**src/rtl/mem_port_arbiter.sv**
```systemverilog
// mem_port_arbiter: shares a single-port synchronous memory between the CPU and a debug/loader port.
// Define ARB_STARVE_GUARD_EN to let a starved debug requester win after MAX_WAIT denied IDLE cycles.
module mem_port_arbiter #(
    parameter int DATA_WIDTH = 8,
    parameter int ADDR_WIDTH = 5,
    parameter int MAX_WAIT   = 4
) (
    input  logic                  clk,
    input  logic                  rst,
    input  logic                  cpu_req,
    input  logic                  cpu_wr,
    input  logic [ADDR_WIDTH-1:0] cpu_addr,
    input  logic [DATA_WIDTH-1:0] cpu_wdata,
    output logic                  cpu_ack,
    output logic [DATA_WIDTH-1:0] cpu_rdata,
    input  logic                  dbg_req,
    input  logic                  dbg_wr,
    input  logic [ADDR_WIDTH-1:0] dbg_addr,
    input  logic [DATA_WIDTH-1:0] dbg_wdata,
    output logic                  dbg_ack,
    output logic [DATA_WIDTH-1:0] dbg_rdata,
    output logic [ADDR_WIDTH-1:0] mem_addr,
    output logic                  mem_rd,
    output logic                  mem_wr,
    output logic [DATA_WIDTH-1:0] mem_wdata,
    input  logic [DATA_WIDTH-1:0] mem_rdata,
    output logic                  busy
);
    typedef enum logic [1:0] {IDLE, ISSUE, RESP} state_t;
    state_t                state_q;
    logic                  owner_q, wr_q, cpu_ack_q, dbg_ack_q, mem_rd_q, mem_wr_q, busy_q;
    logic [ADDR_WIDTH-1:0] mem_addr_q;
    logic [DATA_WIDTH-1:0] mem_wdata_q;
    logic                  dbg_win, win_wr;

    if (MAX_WAIT < 1 || MAX_WAIT > 15) begin : g_bad_max_wait
        $error("MAX_WAIT must be in 1..15");
    end

`ifdef ARB_STARVE_GUARD_EN
    logic [3:0] wait_cnt_q, wait_cnt_d;
    assign dbg_win = dbg_req && (!cpu_req || wait_cnt_q >= 4'(MAX_WAIT));
    always_comb
        wait_cnt_d = (state_q != IDLE) ? wait_cnt_q :
                     (!dbg_req || dbg_win) ? 4'd0 :
                     (wait_cnt_q == 4'hF) ? wait_cnt_q : wait_cnt_q + 4'd1;
    always_ff @(posedge clk)
        wait_cnt_q <= rst ? 4'd0 : wait_cnt_d;
`else
    assign dbg_win = dbg_req && !cpu_req;
`endif

    assign win_wr = dbg_win ? dbg_wr : cpu_wr;

    always_ff @(posedge clk) begin
        if (rst) begin
            state_q     <= IDLE;
            owner_q     <= 1'b0;
            wr_q        <= 1'b0;
            cpu_ack_q   <= 1'b0;
            dbg_ack_q   <= 1'b0;
            mem_rd_q    <= 1'b0;
            mem_wr_q    <= 1'b0;
            busy_q      <= 1'b0;
            mem_addr_q  <= '0;
            mem_wdata_q <= '0;
        end else begin
            cpu_ack_q <= 1'b0;
            dbg_ack_q <= 1'b0;
            mem_rd_q  <= 1'b0;
            mem_wr_q  <= 1'b0;
            case (state_q)
                IDLE: if (cpu_req || dbg_req) begin
                    // The winner is latched here; later input changes cannot disturb the access.
                    owner_q     <= dbg_win;
                    wr_q        <= win_wr;
                    mem_addr_q  <= dbg_win ? dbg_addr : cpu_addr;
                    mem_wdata_q <= dbg_win ? dbg_wdata : cpu_wdata;
                    mem_rd_q    <= !win_wr;
                    mem_wr_q    <= win_wr;
                    busy_q      <= 1'b1;
                    state_q     <= ISSUE;
                end
                ISSUE: begin
                    cpu_ack_q <= !owner_q;
                    dbg_ack_q <= owner_q;
                    state_q   <= RESP;
                end
                RESP: begin
                    busy_q  <= 1'b0;
                    state_q <= IDLE;
                end
                default: begin
                    busy_q  <= 1'b0;
                    state_q <= IDLE;
                end
            endcase
        end
    end

    // Memory read data arrives in RESP, so it is steered straight through to the owner.
    assign cpu_rdata = (cpu_ack_q && !wr_q) ? mem_rdata : '0;
    assign dbg_rdata = (dbg_ack_q && !wr_q) ? mem_rdata : '0;
    assign cpu_ack   = cpu_ack_q;
    assign dbg_ack   = dbg_ack_q;
    assign mem_addr  = mem_addr_q;
    assign mem_wdata = mem_wdata_q;
    assign mem_rd    = mem_rd_q;
    assign mem_wr    = mem_wr_q;
    assign busy      = busy_q;
endmodule

```
**config.mk**
```make
export PLATFORM = ihp-sg13g2
export DESIGN_NAME = mem_port_arbiter
export DESIGN_NICKNAME = d
export VERILOG_FILES = /design/src/rtl/mem_port_arbiter.sv
export SDC_FILE = /design/constraint.sdc
export NUM_CORES = 1
export LEC_CHECK = 0
export ABC_CLOCK_PERIOD_IN_PS = 1000
export BUFFER_PORTS_ARGS = -buffer_cell sg13g2_buf_2
export CORE_MARGIN = 17
export CORE_UTILIZATION = 44
export CTS_CLUSTER_SIZE = 4
export DETAILED_ROUTE_END_ITERATION = 8
export GPL_ROUTABILITY_DRIVEN = 0
export PLACE_DENSITY = 0.8
export SYNTH_ARGS = -nofsm -noshare
export SYNTH_HDL_FRONTEND = slang
export SYNTH_SLANG_ARGS = --single-unit
```
**constraint.sdc**
```tcl
create_clock -name clk -period 1 [get_ports clk]
set_input_delay 0.05 -clock clk [delete_from_list [all_inputs] [get_ports clk]]
set_output_delay 0.05 -clock clk [all_outputs]
set_load 0.005 [all_outputs]
```
==> results.md, run 1 <==
- Status: finished clean
- Htree depth: 2
- Ratio of final minimum period to clock period: 92.0%
- Initial antenna violation count: 0
- Most common cell after layout, fill and taps aside: buf_2
- DRT Pass-1 Iters: 4
- CP Capture Type: register
- Initial DRC Count: 47
- Total gr overflow: 0
- Syn Area/Cell: 16.8 um2
- Compound-Gate Fraction of Synth Area: 17.2%
- Synth cell types: 17
- Clock Skew: 12.9 ps
- Total CTS buffers: 5
- Pre-CTS WS: 122 ps
- Final WL: 5220 um
- First-pass GRT wire length: 8420 um
- Worst endpoint required time: 1040 ps
- Post-synth top area share: 54.0%
- Total track usage: 7.45%
- Post-synthesis mux area share: 0.909%
- CP Launch Type: register
- Die area: 0.0103 mm2
- Clock Path Buffers: 2
- Leakage Power: 103 nW
- Vias in the first global route: 1187
- Clock-pin slew on the worst setup and hold paths: 80 ps
- Die width: 101 um
- Fmax: 1.09 GHz
- Detail Route Antenna Nets: 0
- Worst skew pair latency: 200 ps
- Share of cells above drive strength 1: 36.8%
- Leading area contributor after synthesis: dfrbpq_1
- Yosys warns: 1
- Tap cells: 0
- Detailed-route via count: 1151
- IO Pins: 74
- Detailed placement HPWL: 4450 um
- R2r startpoint: state_q[1]
- Commonest non-fill, non-tap cells in the layout: buf_2 (79), dfrbpq_1 (22), tiehi (22)
- XOR/XNOR share of the synthesized area: 0%
- Hold Violations, Final: 0
- Min Tclk post-route: 920 ps
- Number of register bits inferred by synthesis: 22
- Final slew viol count: 0
- Hold path startpoint: rst
- Main combinational cell family by area after synthesis: simple AND/OR/NAND/NOR gates
- Min-Delay Endpoint: mem_wdata[5]
- Synth area leaders: dfrbpq_1 (54%), a221oi_1 (9.5%), and2_1 (8.2%)
- Final net count: 263
- R2R Path End: mem_addr[3]
- FP Rows: 17
- Min-delay worst type: input port to register
- Worst vdd ir: 0.00469 V
- Max-fanout violation count: 0
- Post-Syn Area: 0.00200 mm2
- # diodes: 0
- I/O Buffers: 73
- Final Setup Violations: 0
- CTS tree: done
- DRC Markers: 0
- Worst-margin pin slew: 193 ps
- Layout area overhead: 43.9%
- Fillers: 232
- Setup TNS: 0 ps
- Clock Tree Root: buf_2
- Post-CTS setup buffers: 0
- Largest net degree at the start of global routing: 9
- Post-synthesis cell count: 119
- RSZ-0062 raised after global routing: no
- Simple-gate share of the synthesized area: 19.9%
- Worst Hold Depth: 2
- Final worst slack: 79.7 ps
- Power per Cell Area: 654 mW/mm2
- Reg2Reg Depth: 4
- Max Cap Viol: 0
- WL/cell: 23.4 um
- Crit-path max FO: 8
- Chip Height: 101 um
- Core area: 0.00429 mm2
- Starting Density: 46.6%
- CP arrival: 960 ps
- Via/cell ratio: 5.16
- Sink Count: 22
- Worst slew margin: 92.3%
- Register area share after synthesis: 54.0%
- CP Class: register to register
- FF-to-FF setup slack: 80 ps
-- registers in the layout (all words and copies together) (netlist names) --
signal     count
state_q        2
cpu_ack        1
mem_addr       5
busy           1
dbg_ack        1
mem_rd         1
mem_wr         1
mem_wdata      8
wr_q           1
owner_q        1
-- area by class of cell --
| cell class | instances | area (um2) | area share (%) |
|---|---|---|---|
| Multi-Input combinational cell | 75 | 766 | 26.7 |
| Sequential cell | 22 | 1080 | 37.5 |
| Clock buffer | 5 | 45.4 | 1.58 |
| Timing Repair Buffer | 83 | 737 | 25.6 |
| Tie cell | 22 | 160 | 5.56 |
| Inverter | 14 | 76.2 | 2.65 |
| Clock inverter | 2 | 10.9 | 0.379 |
-- stage by stage --
stage / hold WS, ps / cell area (um2) / utilization, % / power, mW / std cells
detailed placement: 235 / 2810 / 65.5 / 1.61 / 216
finish: 33.5 / 2870 / 67.0 / 1.88 / 223
floorplan: 158 / 2150 / - / 1.46 / 140
global placement: 234 / 2810 / 65.5 / 1.59 / 216
CTS: 27.8 / 2860 / 66.8 / 1.89 / 223
global route: 18.2 / 2870 / 67.0 / 1.97 / 223
-- cell usage after synthesis --
| master | n |
|---|---|
| dfrbpq_1 | 22 |
| and2_1 | 18 |
| nand2b_1 | 15 |
| inv_1 | 14 |
| o21ai_1 | 14 |
| a221oi_1 | 13 |
| nor2b_1 | 5 |
| buf_1 | 4 |
| a21oi_1 | 3 |
| nor3_1 | 3 |
| nor2_1 | 2 |
| buf_2 | 1 |
| buf_4 | 1 |
| buf_8 | 1 |
| mux2_1 | 1 |
| nor2_2 | 1 |
| tiehi | 1 |
-- kinds of logic after synthesis --
| group | after synthesis |
|---|---|
| AO/OA/AOI/OAI | 30 |
| buffers and inverters | 21 |
| flip-flops | 22 |
| multiplexers | 1 |
| other | 1 |
| AND/OR/NAND/NOR | 44 |
-- power breakdown --
part / total [mW] / internal, mW / switching [mW]
logic: 0.279 / 0.142 / 0.137
registers: 1.31 / 1.28 / 0.0270
clock network: 0.295 / 0.106 / 0.188
total: 1.88 / 1.53 / 0.352
-- per-layer routing --
metal	up-vias	wire [um]	track usage [%]
Metal5	-	0	0
Metal4	0	167	0
Metal2	523	2880	21.2
Metal1	602	-	-
Metal3	26	2170	10.2
-- worst max-delay path: stages, from the launching register on --
cell      delay (ps)
dfrbpq_1         220
nor2_2            50
buf_1            140
buf_1            180
a221oi_1         180
-- how the worst max path moves through the flow --
stage	from	end	slack [ps]	cells past startpoint
2_1_floorplan	state_q[1]	mem_addr[0]	210	5
3_3_place_gp	state_q[1]	mem_addr[0]	180	4
3_5_place_dp	state_q[1]	mem_addr[4]	120	4
4_1_cts	dbg_ack	dbg_rdata[1]	60	3
5_1_grt	state_q[1]	mem_addr[3]	6	4
6_report	state_q[1]	mem_addr[3]	80	4
-- repair_timing --
item                                    in CTS  in global routing
endpoints found under the setup margin       0                 16
gates resized for setup                      0                  2
hold buffers                                 0                  0
endpoints found under the hold margin        0                  0
(Power assumes the default switching activity.)
==> run 2, diff against run 1 <==
- PLACE_DENSITY: 0.8 -> 0.9
==> run 2 against run 1 <==
  * Hold slack worse by 2.6 ps
  * Fmax grew 1.3%
  * First-iteration DRC count is 21% higher
  * Register-to-register slack about the same
  * Non-clock buffer count up 3
  * Global-route usage fell by 0.14 points
  * Sequential power about the same
  * Critical path depth is the same
  * Cell count rose by 1.3%
  * Largest power group unchanged
  * Highest routed layer unchanged
==> results.md, run 2 (same netlist as run 1, synthesis figures left out) <==
- Crit-path max FO: 6
- Setup TNS: 0 ps
- RSZ-0062 raised after global routing: no
- Multi-input gate area: 766 um2
- Starting Density: 46.6%
- Tap cells: 0
- Power per Cell Area: 651 mW/mm2
- Sequential share of power: 69.4%
- CP Class: register to register
- Worst-margin pin slew: 232 ps
- Sw Ratio: 18.8%
- Status: finished clean
- CTS Hold Bufs: 0
- CP Capture Type: register
- Clock share of power: 15.5%
- Core area: 0.00429 mm2
- Detail Route Antenna Nets: 0
- Worst vdd ir: 0.00561 V
- Max-fanout violation count: 0
- Sink Count: 22
- Area of placed instances: 0.00281 mm2
- Reg area: 0.00108 mm2
- Pint: 1.53 mW
- Commonest non-fill, non-tap cells in the layout: buf_2 (78), dfrbpq_1 (22), tiehi (22)
- Total track usage: 7.31%
- First-pass GRT wire length: 8160 um
- Fmax: 1.10 GHz
- Chip Height: 101 um
- WL/cell: 23.2 um
- Detailed placement HPWL: 4440 um
- Leakage Power: 101 nW
- Worst Hold Depth: 2
- Initial DRC Count: 57
- IO Pins: 74
- Final slew viol count: 0
- Max Cap Viol: 0
- Min-delay worst type: input port to register
- Min-Delay Endpoint: mem_wdata[4]
- Initial antenna violation count: 0
- Final Setup Violations: 0
- Worst slew margin: 90.7%
- Hold path startpoint: rst
- Via/cell ratio: 4.89
- Final WL: 5250 um
- Max reg flops: 8
- Total CTS buffers: 5
- Fillers: 236
- Clock Path Buffers: 2
- Ratio of final minimum period to clock period: 90.9%
- Final net count: 266
- Total gr overflow: 0
- Vias in the first global route: 1179
- Combinational power share: 15.1%
- R2r startpoint: state_q[1]
- Worst skew pair latency: 200 ps
- CP arrival: 970 ps
- DRC Markers: 0
- I/O Buffers: 73
- Psw: 0.354 mW
- R2R Path End: mem_addr[2]
- Largest net degree at the start of global routing: 9
- Reg2Reg Depth: 4
- Fin area: 0.00289 mm2
- Clock-pin slew on the worst setup and hold paths: 70 ps
- Min Tclk post-route: 909 ps
- FP Rows: 17
- Detailed-route via count: 1105
- Worst endpoint required time: 1060 ps
- Die area: 0.0103 mm2
- Die width: 101 um
- DRT Pass-1 Iters: 4
- # diodes: 0
- Clock Tree Root: buf_2
- Finished Core Util: 67.5%
- Htree depth: 2
- Hold Violations, Final: 0
- CP Launch Type: register
- CTS tree: done
- Share of cells above drive strength 1: 35.8%
- Most common cell after layout, fill and taps aside: buf_2
- Clock Skew: 5.30 ps
- Layout area overhead: 44.9%
- FF-to-FF setup slack: 90 ps
-- run 2: cell count changes in the layout (fill, tap and decap cells not counted) --
cell,change
buf_1,+4
buf_2,-1
-- run 2: critical path, cell delays in order (launching register included) --
cell      delay (ps)
dfrbpq_1         210
nor2_2           100
o21ai_1          150
buf_1            150
a221oi_1         170
-- run 2: worst max-delay path by stage --
stage | startpoint | end | slack [ps]
6_report | state_q[1] | mem_addr[2] | 90
2_1_floorplan | state_q[1] | mem_addr[0] | 210
3_5_place_dp | state_q[1] | mem_addr[2] | 90
4_1_cts | cpu_ack | cpu_rdata[0] | 50
3_3_place_gp | state_q[1] | mem_wdata[2] | 140
5_1_grt | state_q[1] | mem_wr | 20
-- run 2: per-layer routing --
layer   vias to the layer above  GRT usage [%]  routed length (um)
Metal1                      609              -                   -
Metal2                      480           19.0                2830
Metal3                       16           11.3                2360
Metal4                        0              0                  57
Metal5                        -              0                   0
-- run 2: power groups by stage --
stage,clock (mW),sequential [mW],combinational (mW)
detailed placement,0,1.33,0.277
global placement,0,1.33,0.269
floorplan,0,1.32,0.137
CTS,0.298,1.31,0.279
finish,0.292,1.31,0.284
global route,0.334,1.31,0.318
-- run 2: layout make-up --
type                            instances  area share [%]
Timing Repair Buffer                   86            26.2
Clock inverter                          2           0.376
Tie cell                               22            5.52
Inverter                               14            2.63
Sequential cell                        22            37.3
Clock buffer                            5            1.57
Multi-Input combinational cell         75            26.5
-- run 2: what timing repair did --
action | 4_1_cts | 5_1_grt
setup buffers | 0 | 2
gates resized for setup | 0 | 2
setup endpoints to repair | 0 | 19
-- run 2: per-stage QoR --
stage          worst slack, ps  total power, mW  hold slack, ps  instances
4_1_cts                   48.1             1.88            26.2        224
5_1_grt                   15.0             1.96            13.5        226
6_report                  91.5             1.88            30.9        226
2_1_floorplan              210             1.46             158        140
3_3_place_gp               142             1.60             241        217
3_5_place_dp              89.2             1.61             242        217
